--- config.mk ---
export PLATFORM = asap7
export DESIGN_NAME = enc16x4_pending
export DESIGN_NICKNAME = d
export VERILOG_FILES = /design/src/rtl/enc_pkg.sv /design/src/rtl/prio_enc16.sv /design/src/rtl/enc16x4_pending.sv
export SDC_FILE = /design/constraint.sdc
export NUM_CORES = 1
export LEC_CHECK = 0
export BUFFER_PORTS_ARGS = -buffer_cell BUFx4_ASAP7_75t_R
export CORE_MARGIN = 1.5
export CORE_UTILIZATION = 30
export CORNER = WC
export DETAILED_ROUTE_END_ITERATION = 10
export PLACE_DENSITY_LB_ADDON = 0.3
export SLEW_MARGIN = 20
export SYNTH_ARGS = -nofsm -noshare
export SYNTH_HDL_FRONTEND = slang
export SYNTH_SLANG_ARGS = --single-unit
--- constraint.sdc ---
# times in ps, capacitances in fF
create_clock -name clk -period 471 [get_ports clk]
set_input_delay 23.55 -clock clk [delete_from_list [all_inputs] [get_ports clk]]
set_output_delay 23.55 -clock clk [all_outputs]
set_load 1 [all_outputs]
--- src/rtl/enc_pkg.sv ---
// Shared types and constants for the 16-to-4 pending-request encoder.
//
// Contents:
//   ENC_N       - number of request lines (16)
//   ENC_W       - code width, clog2(ENC_N) (4)
//   enc_state_t - handshake state: ENC_IDLE (no code presented), ENC_HOLD (code presented)
//   enc_onehot  - expands a code back into a one-hot request mask
package enc_pkg;

  localparam int unsigned ENC_N = 16;
  localparam int unsigned ENC_W = 4;

  typedef enum logic [0:0] {
    ENC_IDLE = 1'b0,
    ENC_HOLD = 1'b1
  } enc_state_t;

  function automatic logic [ENC_N-1:0] enc_onehot(input logic [ENC_W-1:0] idx);
    logic [ENC_N-1:0] mask;
    mask      = '0;
    mask[idx] = 1'b1;
    return mask;
  endfunction

endpackage

--- src/rtl/prio_enc16.sv ---
// Combinational highest-index-wins priority encoder.
//
// Parameters:
//   N - input vector width
//   W - index width, clog2(N)
// Ports:
//   vec  in  N  candidate bits
//   idx  out W  index of the highest set bit in vec (0 when vec is all zero)
//   any  out 1  at least one bit of vec is set
module prio_enc16
  import enc_pkg::*;
#(
  parameter int unsigned N = ENC_N,
  parameter int unsigned W = ENC_W
) (
  input  logic [N-1:0] vec,
  output logic [W-1:0] idx,
  output logic         any
);

  // Ascending scan: a later (higher) set bit overwrites an earlier one.
  always_comb begin
    idx = '0;
    for (int unsigned i = 0; i < N; i++) begin
      if (vec[i]) begin
        idx = W'(i);
      end
    end
  end

  assign any = |vec;

endmodule

--- src/rtl/enc16x4_pending.sv ---
// Registered 16-to-4 priority encoder with sticky request latching.
//
// Request lines set sticky pending bits. While no code is presented, the highest-index
// pending bit is registered into dout with valid=1; the code stays frozen until the
// consumer acks it, which clears that pending bit. After every ack valid is low for one
// cycle before the next code is presented.
//
// Optional build macro: ENC_OVERFLOW_EN adds a sticky overflow output flagging a request
// that arrived for a bit already pending (and not being cleared on that edge).
//
// Parameters:
//   N - number of request lines (16)
//   W - code width, clog2(N) (4)
// Ports:
//   clk      in  1  rising-edge clock
//   rst_n    in  1  asynchronous active-low reset
//   en       in  1  request capture enable
//   din      in  N  request lines
//   ack      in  1  consumer accepts dout (ignored while valid=0)
//   dout     out W  presented code
//   valid    out 1  dout holds a live request
//   pending  out N  pending register
//   overflow out 1  sticky re-request flag (ENC_OVERFLOW_EN only)
module enc16x4_pending
  import enc_pkg::*;
#(
  parameter int unsigned N = ENC_N,
  parameter int unsigned W = ENC_W
) (
  input  logic         clk,
  input  logic         rst_n,
  input  logic         en,
  input  logic [N-1:0] din,
  input  logic         ack,
  output logic [W-1:0] dout,
  output logic         valid,
  output logic [N-1:0] pending
`ifdef ENC_OVERFLOW_EN
  ,
  output logic         overflow
`endif
);

  enc_state_t   state_q;
  logic [N-1:0] pending_q;
  logic [N-1:0] pending_d;
  logic [N-1:0] clr;
  logic [N-1:0] set;
  logic [W-1:0] hi_idx;
  logic         hi_any;

  // Encoder looks at the registered pending vector, so a request needs one edge to be
  // latched and a second edge to be presented.
  prio_enc16 #(
    .N(N),
    .W(W)
  ) u_prio (
    .vec(pending_q),
    .idx(hi_idx),
    .any(hi_any)
  );

  // Only the presented code is cleared, and only on an accepted handshake.
  always_comb begin
    clr = '0;
    if (state_q == ENC_HOLD && ack) begin
      clr = enc_onehot(dout);
    end
  end

  assign set = en ? din : '0;

  // Set is applied after clear so a re-request on the ack edge keeps the bit pending.
  assign pending_d = (pending_q & ~clr) | set;

  always_ff @(posedge clk or negedge rst_n) begin
    if (!rst_n) begin
      pending_q <= '0;
    end else begin
      pending_q <= pending_d;
    end
  end

  // Handshake FSM with registered dout/valid.
  always_ff @(posedge clk or negedge rst_n) begin
    if (!rst_n) begin
      state_q <= ENC_IDLE;
      dout    <= '0;
      valid   <= 1'b0;
    end else begin
      unique case (state_q)
        ENC_IDLE: begin
          if (hi_any) begin
            dout    <= hi_idx;
            valid   <= 1'b1;
            state_q <= ENC_HOLD;
          end
        end
        ENC_HOLD: begin
          if (ack) begin
            valid   <= 1'b0;
            state_q <= ENC_IDLE;
          end
        end
        default: begin
          state_q <= ENC_IDLE;
          valid   <= 1'b0;
        end
      endcase
    end
  end

  assign pending = pending_q;

`ifdef ENC_OVERFLOW_EN
  // A request hitting a bit that survives this edge's clear has been lost.
  always_ff @(posedge clk or negedge rst_n) begin
    if (!rst_n) begin
      overflow <= 1'b0;
    end else if (en && |(din & pending_q & ~clr)) begin
      overflow <= 1'b1;
    end
  end
`endif

endmodule

Word level (Yosys, flattened, before mapping)
Cells that the tools add are included.
{ "word_totals": {"reg_bits": 22, "latch_bits": 0, "ram_bits": 0, "rom_bits": 0, "in_bits": 20, "out_inout_bits": 21, "wordCells": 42, "memories": 0} }
{ "op_classes": {"add_sub_neg": 0, "n_mul": 0, "div": 0, "n_lt_le_gt_ge": 2, "n_eq_ne": 2, "n_shift": 0, "n_mux": 25, "bitwise_logic": 4, "n_reduce_logical": 5} }
{ "ops": {"columns": ["operator", "count"], "rows": [
  ["$mux W16", 2],
  ["$mux W4", 8],
  ["$and A16 B16 Y16", 1],
  ["$not A16 Y16", 1],
  ["$or A16 B16 Y16", 1],
  ["$reduce_or A16 Y1", 1],
  ["$mux W3", 4],
  ["$mux W1", 6],
  ["$lt A4 B5 Y1 const B", 1],
  ["$demux W1 S4", 1],
  ["$ge A4 B1 Y1 const B", 1],
  ["$mux W2", 2],
  ["$ne A2 B2 Y1 const B", 2],
  ["$pmux W1 S2", 2],
  ["$reduce_and A2 Y1", 2],
  ["$logic_and A1 B1 Y1", 2],
  ["$not A1 Y1", 1]
]} }

Longest topological paths before layout
Gate-level depths: netlist of the first run.
{ "logic_depth": {"ltp_word": 15, "depth_mapped": 7, "depth_no_buf": 5} }

By module
Synthesis of the first run repeated with hierarchy kept, for this count alone.
{ "hier_totals": {"cells_unflattened": 128, "area_unflattened_um2": 17.875} }
{ "by_module_without_submodules": {"columns": ["module", "instances", "cells_each", "area_each_um2", "seq_area_each_um2"], "rows": [
  ["enc16x4_pending", 1, 97, 15.178, 8.340],
  ["prio_enc16", 1, 31, 2.697, 0.000]
]} }

Worst setup path after synthesis of the first run
No wires, ideal clock.
{ "synth_timing": {"path_kind": "reg2reg", "start": "register pending_q[11], in the netlist pending[11]", "end": "register dout[0]", "setup_ps": 32.4, "arrival_ps": 368.6, "required_time_ps": 438.6, "setup_slack_ps": 70.0, "stages_incl_launch_ff": 8, "n_path_buf": 2, "synth_period_minus_slack_ps": 401.0, "cell_sequence": "DFFASRHQNx1 > AND4x2 > AND4x1 > OR2x2 > BUFx12f > OR3x1 > OA211x2 > BUFx6f"} }
{ "synth_between": {"elab_chain_len": 5, "word_cells_on_any_way": 7, "classes_between": "5 x mux; 2 x reduce/logical"} }
{ "synth_lines": {"columns": ["item", "line_no", "rtl"], "rows": [
  ["start: declaration", "enc16x4_pending.sv:45", "logic [N-1:0] pending_q;"],
  ["start signal: assignment", "enc16x4_pending.sv:80", "pending_q <= pending_d;"],
  ["$mux W4 (5 in series)", "prio_enc16.sv:25", "if (vec[i]) begin"],
  ["end signal: assignment", "enc16x4_pending.sv:94", "dout <= hi_idx;"],
  ["end: declaration", "enc16x4_pending.sv:35", "output logic [W-1:0] dout,"]
]} }
Parallel ways exist; a longest one is shown, timed or not.
A chain may end at the register's enable or synchronous reset.

Worst setup path in the final report of the first run
{ "layout_timing": {"start": "register pending_q[10], in the netlist pending[10]", "end": "register dout[0]"} }
{ "layout_between": {"elab_chain_len": 6, "word_cells_on_any_way": 8, "classes_between": "6 x mux; 2 x reduce/logical"} }
{ "layout_lines": {"columns": ["item", "line_no"], "rows": [
  ["$mux W4 (6 in series)", "prio_enc16.sv:25"]
]} }
Parallel ways exist; a longest one is shown, timed or not.

==> results of run 1 <==
==> per-stage QoR <==
| stage | cell area [um2] | utilization (%) | setup slack, ps | power [W] | instances |
|---|---|---|---|---|---|
| finish | 25.2 | 45.7 | 78.6 | 0.000119 | 260 |
| detailed placement | 23.5 | 42.7 | 81.6 | 0.000101 | 237 |
| global route | 25.2 | 45.7 | 68.8 | 0.000125 | 260 |
| floorplan | 18.2 | - | 70.0 | 0.0000913 | 144 |
| CTS | 25.2 | 45.7 | 78.6 | 0.000121 | 260 |
| global placement | 23.5 | 42.7 | 85.9 | 0.000101 | 237 |
==> flip-flops by register name, indices dropped and copies added, names as in the netlist <==
register / flops
dout: 4
pending: 16
valid: 1
state_q: 1
==> synthesized netlist by cell type <==
cell          n
NAND2x1       8
AND2x2        4
OR3x1         7
AOI21x1      13
AND3x1        5
OAI21x1       2
AND4x1        3
AND4x2        2
TIEHIx1       1
AO221x1       1
BUFx12f       1
OA211x2       5
OR4x1         1
BUFx6f        1
AO21x1       14
OA21x2        3
BUFx2         1
INVx1        24
AO22x1        4
DFFASRHQNx1  22
OR2x2         1
==> layout make-up <==
class | count | area, um2
Clock buffer | 3 | 0.219
Fill cell | 300 | 29.9
Inverter | 24 | 1.05
Multi-Input combinational cell | 73 | 7.36
Sequential cell | 22 | 8.34
Tap cell | 54 | 1.57
Tie cell | 22 | 0.962
Timing Repair Buffer | 62 | 5.69
==> per-layer routing <==
layer  vias up  global-route usage (%)  share of wire [%]
M6           0                       0                  0
M2         783                    11.2                 43
M1         562                       -                  -
M3          75                    8.28                 43
M7           -                       0                  0
M4          15                    2.45                 11
M5           0                    1.27                3.0
==> logic make-up after synthesis <==
| group | count (synthesis) |
|---|---|
| AOI/OAI and AO/OA | 42 |
| buffers and inverters | 27 |
| other | 1 |
| and+or+nand+nor | 31 |
| DFF | 22 |
==> repair_timing <==
item                       in CTS  in global routing
hold buffers                   20                  0
setup endpoints to repair       0                  0
hold endpoints to repair       39                  0
==> power groups by stage <==
| stage | Clock [W] | Combinational (W) | Sequential, W |
|---|---|---|---|
| 6_report | 0.0000176 | 0.0000457 | 0.0000560 |
| 5_1_grt | 0.0000196 | 0.0000483 | 0.0000569 |
| 4_1_cts | 0.0000183 | 0.0000462 | 0.0000562 |
| 3_5_place_dp | 0 | 0.0000438 | 0.0000576 |
| 3_3_place_gp | 0 | 0.0000435 | 0.0000576 |
| 2_1_floorplan | 0 | 0.0000350 | 0.0000563 |
==> cell usage in the layout (no fill, tap or decap) <==
master       synthesis  layout
AND3x1               5       5
AND4x2               2       2
OAI21x1              2       2
BUFx2                1      25
OR3x1                7       7
NAND2x1              8       8
OA211x2              5       5
AND2x2               4       4
BUFx4                0      40
AND4x1               3       3
TIEHIx1              1      22
DFFASRHQNx1         22      22
AO221x1              1       1
INVx1               24      24
OA21x2               3       3
AO21x1              14      14
AO22x1               4       4
AOI21x1             13      13
OR4x1                1       1
OR2x2                1       1
==> how the worst min path moves through the flow <==
stage | from | to | slack, ps | cells past startpoint
detailed placement | rst_n | pending[14]$_DFF_PN0_ | 45 | 1
global route | en | pending[1]$_DFF_PN0_ | 0.8 | 2
CTS | en | pending[2]$_DFF_PN0_ | 3 | 2
finish | en | pending[2]$_DFF_PN0_ | 5 | 2
global placement | rst_n | pending[14]$_DFF_PN0_ | 45 | 1
floorplan | rst_n | dout[0]$_DFFE_PN0P_ | -5 | 0
==> metrics.txt, run 1 <==
final wirelength=428 um; Via Count=1435; post-synthesis compound-gate area fraction=26.2%; PostCTS Resize Cnt=0; Die H=10.6 um; r2r worst-path depth=5; Buffers on Ports=40; CP Capture Point=dout[0]$_DFFE_PN0P_; CTS tree=done; DRC Markers=0; wl on M2=182 um; XOR/XNOR Fraction of Synth Area=0%; sequential cell fraction of total power=47.0%; total congestion overflow=0; Ant. Diodes=0; crit-path max cell delay=122 ps; router iterations before antenna repair=2; PD cells=4740 mW/mm2; routed wl M4=47 um; Hold Slack=5.47 ps; clock period minus worst slack=392 ps; share of cells above drive strength 1=38.8%; sw power=0.0000414 W; Hold Fails Final Rpt=0; clk_skew=6.79 ps; Setup Buffers After CTS=0; DR vias/cell=5.52; sw frac=34.7%; Worst R2R Start=pending[10]$_DFF_PN0_; crit share post-route=83.3%; DRT iter0 DRCs=13; leading area contributor after synthesis=DFFASRHQNx1; WP data arrival=442 ps; ANT nets after route=0; cells after synthesis=123; Crit Path Max Fanout=11; crit-path cells=AND4x2 -> AND4x1 -> OR2x2 -> OR3x1 -> OA211x2; vias in the first global route=1391; actual slew at the worst max-slew pin=151 ps; core footprint=55.1 um2; post-synthesis sequential area ratio=48.3%; initial core utilization=31.3%; Logic pwr share=38.3%; crit path kind=register to register; Cell variety after synth=21; TNS Setup=0 ps; CTS Sinks=22; mean post-synth cell area=0.140 um2; Slew Limit Headroom=52.9%; Setup crit end kind=register; Post-Syn Area=17.3 um2; startpoint types=register; clock share of power=14.7%; Slowest cell on crit path=DFFASRHQNx1; max-cap viol count=0; clock buffer count from CTS=3; Adder-Cell Fraction of Synth Area=0%; WL M3=185 um; clock latency on the worst-skew pair=70 ps; post-synthesis simple-gate area fraction=16.4%; CTS root buf=BUFx2; Std-Cell Rows=27; first-pass GRT wire length=672 um; DP HPWL=341 um; Int Pwr=0.0000776 W; Worst Path Buf+Inv=0; Crit. path cell count=5; routed len/inst=1.65 um; Max Freq=2550 MHz; worst hold path type=primary input to register; synth top area cells=DFFASRHQNx1 (48%), AOI21x1 (8.8%), AO21x1 (7.1%), INVx1 (6.1%), NAND2x1 (4.1%); H-tree depth=1; static leakage=270 nW; worst setup path start=pending[10]$_DFF_PN0_; GRT Overall Usage=4.74%; register clock-pin slew on the reported worst setup and hold paths=56 ps; reg-to-reg slack, setup=79 ps; final setup fails=0; Placer Congestion=0.504; RR Endpoint=dout[0]$_DFFE_PN0P_; main combinational cell family by area after synthesis=compound AO/OA/AOI/OAI gates; Max VDD drop=1.12 mV; data required time of the worst path=520 ps; RSZ-0062 raised after global routing=false; Final Max Tran Viols=0; share of the synthesized area in the top cell type=48.3%; nets=228; yosys warns=1; Yosys reg bits=22; die width=10.6 um; cell family with most CP delay=simple AND/OR/NAND/NOR gates; largest net degree at the start of global routing=23; status=completed; area delta synth->final=45.8%; Ports=41; total die area=112 um2; Max clock buf depth=2
No activity file was read; power rests on OpenSTA's default activity.
==> run 2: changes to the inputs <==
==> constraint.sdc (replaced) <==
# times in ps, capacitances in fF
create_clock -name clk -period 400 [get_ports clk]
set_input_delay 20 -clock clk [delete_from_list [all_inputs] [get_ports clk]]
set_output_delay 20 -clock clk [all_outputs]
set_load 1 [all_outputs]
==> run 2 against run 1 <==
Effect of this change: critical path depth unchanged; setup slack lost 57 ps; clock skew decreased by 0.45 ps; critical path type unchanged; critical endpoint unchanged; largest power group unchanged.
==> metrics.txt, run 2 (same netlist as run 1, synthesis figures left out) <==
WP data arrival=425 ps; RSZ-0062 raised after global routing=false; Max Freq=2640 MHz; DR vias/cell=5.36; final wirelength=430 um; Buffers on Ports=40; dpl cells=245; TNS Setup=0 ps; core footprint=55.1 um2; crit path kind=register to register; Setup crit end kind=register; dpl ws=28.8 ps; crit share post-route=94.6%; ANT nets after route=0; data required time of the worst path=447 ps; GRT Overall Usage=4.73%; first-pass GRT wire length=676 um; actual slew at the worst max-slew pin=147 ps; most common cell after layout, fill and taps aside=BUFx2; router iterations before antenna repair=4; max-cap viol count=0; DRT iter0 DRCs=51; share of cells above drive strength 1=43.5%; DRC Markers=0; Std-Cell Rows=27; WL M3=186 um; Via Count=1485; Ant. Diodes=0; routed len/inst=1.55 um; Die H=10.6 um; total congestion overflow=0; worst hold path type=primary input to register; status=completed; total power=0.000149 W; clock buffer count from CTS=3; clk_skew=6.34 ps; final setup fails=0; Max VDD drop=1.31 mV; CTS Sinks=22; Non-Filler Instances=277; clock period minus worst slack=378 ps; vias in the first global route=1422; largest net degree at the start of global routing=23; die width=10.6 um; PD cells=5600 mW/mm2; routed wl M4=51 um; DP HPWL=340 um; wl on M2=183 um; Placer Congestion=0.534; total die area=112 um2; nets=244; most frequent cells in the layout=BUFx2 (41), BUFx4 (40), INVx1 (24), DFFASRHQNx1 (22), TIEHIx1 (22); Hold Fails Final Rpt=0; CTS tree=done; Max clock buf depth=2; clock latency on the worst-skew pair=71 ps; area delta synth->final=53.6%; static leakage=303 nW; CTS root buf=BUFx2; Ports=41; Crit Path Max Fanout=11; PostCTS Resize Cnt=0; initial core utilization=31.3%; final setup margin=21.7 ps; Final Max Tran Viols=0; Slew Limit Headroom=54.0%; max FFs per register=16; startpoint types=register; Hold Slack=5.32 ps; H-tree depth=1; Setup Buffers After CTS=0; register clock-pin slew on the reported worst setup and hold paths=58 ps
[run 2: changes by cell type in the layout (fill, tap and decap cells not counted), sizes merged]
cell / previous run / this run
BUF: 65 / 82
[run 2: path summary, 6_finish.rpt]
path / start / endpoint / slack (ps) / cells past startpoint
max: pending[12]$_DFF_PN0_ / dout[0]$_DFFE_PN0P_ / 22 / 5
min: din[6] / pending[6]$_DFF_PN0_ / 5 / 3
max reg2reg: pending[12]$_DFF_PN0_ / dout[0]$_DFFE_PN0P_ / 22 / 5
min reg2reg: valid$_DFFE_PN0P_ / valid$_DFFE_PN0P_ / 84 / 1
max in group asynchronous: rst_n / pending[8]$_DFF_PN0_ / 345 / 3
min in group asynchronous: rst_n / dout[1]$_DFFE_PN0P_ / 12 / 3
[run 2: final cells by class]
class / instances / area (um2)
Tap cell: 54 / 1.57
Sequential cell: 22 / 8.34
Tie cell: 22 / 0.962
Inverter: 24 / 1.05
Fill cell: 329 / 28.6
Clock buffer: 4 / 0.394
Timing Repair Buffer: 78 / 6.85
Multi-Input combinational cell: 73 / 7.36
[run 2: stage by stage]
stage / cell area [um2] / utilization [%]
after floorplan: 18.2 / -
after global placement: 24.1 / 43.7
after detailed placement: 24.1 / 43.7
after CTS: 26.5 / 48.0
after global routing: 26.5 / 48.1
final: 26.5 / 48.1
[run 2: worst max-delay path: stages, from the launching register on]
cell,delay [ps]
DFFASRHQNx1,108
AND4x2,69
AND4x1,46
OR2x2,56
OR3x1,37
OA211x2,37
[run 2: layer usage]
layer  part of all wire, %  vias to the layer above  global-route usage (%)
M1                       -                      595                       -
M2                      43                      786                    11.4
M3                      43                       92                    8.39
M4                      12                       12                    2.31
M5                     2.1                        0                    1.01
M6                       0                        0                       0
M7                       0                        -                       0
[run 2: power breakdown]
part           switching (W)  internal (W)
Clock              0.0000154     0.0000126
Combinational      0.0000280     0.0000281
Sequential        0.00000630     0.0000581
[run 2: what timing repair did]
| item | 4_1_cts | 5_1_grt |
|---|---|---|
| hold buffers | 27 | 1 |
| hold endpoints to repair | 40 | 4 |
| endpoints found under the setup margin | 0 | 0 |
==> run 3: changes to the inputs <==
--- a/config.mk
+++ b/config.mk
@@ -5,12 +5,12 @@
 export SDC_FILE = /design/constraint.sdc
 export NUM_CORES = 1
 export LEC_CHECK = 0
+export ABC_AREA = 1
 export BUFFER_PORTS_ARGS = -buffer_cell BUFx4_ASAP7_75t_R
 export CORE_MARGIN = 1.5
 export CORE_UTILIZATION = 30
 export CORNER = WC
 export DETAILED_ROUTE_END_ITERATION = 10
-export PLACE_DENSITY_LB_ADDON = 0.3
 export SLEW_MARGIN = 20
 export SYNTH_ARGS = -nofsm -noshare
 export SYNTH_HDL_FRONTEND = slang
==> constraint.sdc (replaced) <==
# times in ps, capacitances in fF
create_clock -name clk -period 400 [get_ports clk]
set_input_delay 40 -clock clk [delete_from_list [all_inputs] [get_ports clk]]
set_output_delay 40 -clock clk [all_outputs]
set_load 1 [all_outputs]
==> run 3 against run 2 <==
Effect of this change: die area rose by 1.0%; count of clock-buffer cells in the layout fell by 1; non-clock buffer count fell by 24; wire length rose by 5.1%; maximum frequency fell by 1.4%; synthesized area rose by 1.4%; sequential power rose by 7.1%; critical path type unchanged.
==> metrics.txt, run 3 <==
status=completed; DRT iter0 DRCs=19; final wirelength=452 um; Setup Buffers After CTS=0; PD cells=6400 mW/mm2; RR Endpoint=dout[0]$_DFFE_PN0P_; routed len/inst=1.82 um; sequential cell fraction of total power=43.4%; final setup fails=0; Hold Slack=2.99 ps; dpl ws=26.6 ps; static leakage=258 nW; min-delay src=din[0]; cell family with most CP delay=simple AND/OR/NAND/NOR gates; synth top area cells=DFFASRHQNx1 (48%), AO22x1 (12%), OR5x1 (11%), INVx1 (6.0%), AOI21x1 (4.7%); Buffers on Ports=40; share of the synthesized area in the top cell type=47.6%; register clock-pin slew on the reported worst setup and hold paths=58 ps; sw power=0.0000600 W; H-tree depth=1; sw frac=37.6%; post-synthesis simple-gate area fraction=21.5%; Max Freq=2610 MHz; router iterations before antenna repair=2; core footprint=55.5 um2; worst setup path start=pending[6]$_DFF_PN0_; nets=216; Slowest cell on crit path=DFFASRHQNx1; Worst R2R Start=pending[6]$_DFF_PN0_; total congestion overflow=0; RSZ-0062 raised after global routing=false; ys async rst share=100%; crit share post-route=96.0%; cts hold-fix bufs=2; Worst Path Buf+Inv=2; total power=0.000159 W; yosys warns=1; Setup crit end kind=register; Post-Syn Area=17.5 um2; Slew Limit Headroom=53.1%; clock buffer count from CTS=3; XOR/XNOR Fraction of Synth Area=0%; WP data arrival=425 ps; main combinational cell family by area after synthesis=compound AO/OA/AOI/OAI gates; DR vias/cell=5.96; worst hold path type=primary input to register; max-cap viol count=0; CTS root buf=BUFx2; top_reg_cell synth=DFFASRHQNx1; total die area=113 um2; Worst Hold End=pending[0]$_DFF_PN0_; CTS Sinks=22; count leader, synth=INVx1; first-pass GRT wire length=709 um; post-synthesis sequential area ratio=47.6%; largest net degree at the start of global routing=23; Final Cell Area=24.9 um2; GRT Overall Usage=4.93%; Yosys reg bits=22; crit-path max cell delay=114 ps; max FFs per register=16; PostCTS Resize Cnt=0; Max clock buf depth=2; r2r worst-path depth=7; Placer Congestion=0.512; Cell variety after synth=20; TNS Setup=0 ps; DP HPWL=358 um; leading area contributor after synthesis=DFFASRHQNx1; Std-Cell Rows=27; data required time of the worst path=442 ps; cells after synthesis=122; Logic pwr share=43.4%; Max VDD drop=1.67 mV; clock share of power=13.2%; vias in the first global route=1474; CTS tree=done; die width=10.6 um; most frequent cells in the layout=BUFx4 (40), INVx1 (24), DFFASRHQNx1 (22), TIEHIx1 (22), BUFx2 (17); Int Pwr=0.0000990 W; post-synthesis compound-gate area fraction=21.5%; share of cells above drive strength 1=34.5%; initial core utilization=31.6%; reg-to-reg slack, setup=16 ps; Post-synth top cells=INVx1 (24), DFFASRHQNx1 (22), AO22x1 (16), OR5x1 (16), AOI21x1 (7); crit-path cells=INVx2 -> OR3x1 -> INVx1 -> AND4x2 -> NOR2x2 -> AND2x4 -> AOI21x1; startpoint types=register; Ant. Diodes=0; Via Count=1479; ANT nets after route=0; Die H=10.6 um; most common cell after layout, fill and taps aside=BUFx4; area delta synth->final=42.1%; final setup margin=16.2 ps; Placed Area=24.2 um2; actual slew at the worst max-slew pin=150 ps; Hold Fails Final Rpt=0; Final Max Tran Viols=0; Crit Path Max Fanout=9; DRC Markers=0; Ports=41; mean post-synth cell area=0.144 um2; clock latency on the worst-skew pair=71 ps; clk_skew=7.72 ps; WHS Path Cells=2; crit path kind=register to register; Adder-Cell Fraction of Synth Area=0%; clock period minus worst slack=384 ps
-- run 3: cell types whose count changed after synthesis, sizes merged, moves of 5 or more --
cell / delta
AO21: -12
AOI21: -6
OR5: +16
OR3: -5
AO22: +12
-- run 3: cell type report --
cell class	instances	area, um2
well taps	54	1.57
clock buffers	3	0.219
multi-input cells	67	7.54
inverters	26	1.17
flip-flops and latches	22	8.34
repair buffers	54	5.10
tie cells	22	0.962
fillers	312	30.6
-- run 3: kinds of logic after synthesis --
group / Yosys count
simple gates: 36
buf+inv: 32
compound gates: 31
other cells: 1
flops: 22
-- run 3: power by group through the flow --
| stage | combinational, W | clock, W | sequential, W |
|---|---|---|---|
| 3_3_place_gp | 0.0000678 | 0 | 0.0000704 |
| 2_1_floorplan | 0.0000441 | 0 | 0.0000688 |
| 6_report | 0.0000691 | 0.0000211 | 0.0000690 |
| 4_1_cts | 0.0000690 | 0.0000212 | 0.0000692 |
| 5_1_grt | 0.0000729 | 0.0000225 | 0.0000697 |
| 3_5_place_dp | 0.0000684 | 0 | 0.0000709 |
-- run 3: metal layers --
layer	global-route usage [%]	wire length, um	up-vias
M1	-	-	559
M2	9.09	144	798
M3	11.0	244	87
M4	1.58	34	35
M5	2.11	28	0
M6	0	0	0
M7	0	0	-
-- run 3: how the worst max path moves through the flow --
stage                                to  slack, ps  depth (start not counted)
floorplan           dout[0]$_DFFE_PN0P_         39                          7
global placement    dout[0]$_DFFE_PN0P_         33                          7
detailed placement  dout[0]$_DFFE_PN0P_         27                          7
CTS                 dout[0]$_DFFE_PN0P_         18                          7
global route        dout[2]$_DFFE_PN0P_          7                          7
finish              dout[0]$_DFFE_PN0P_         16                          7
-- run 3: through the flow --
step | cells | utilization (%)
floorplan | 143 | -
finish | 248 | 44.9
detailed placement | 238 | 43.6
global placement | 238 | 43.6
global route | 248 | 44.9
CTS | 243 | 44.2
-- run 3: worst reg2reg max path: stages, from the launching register on --
cell and delay, ps:
DFFASRHQNx1 114, INVx2 22, OR3x1 55, INVx1 18
AND4x2 54, NOR2x2 35, AND2x4 41, AOI21x1 17
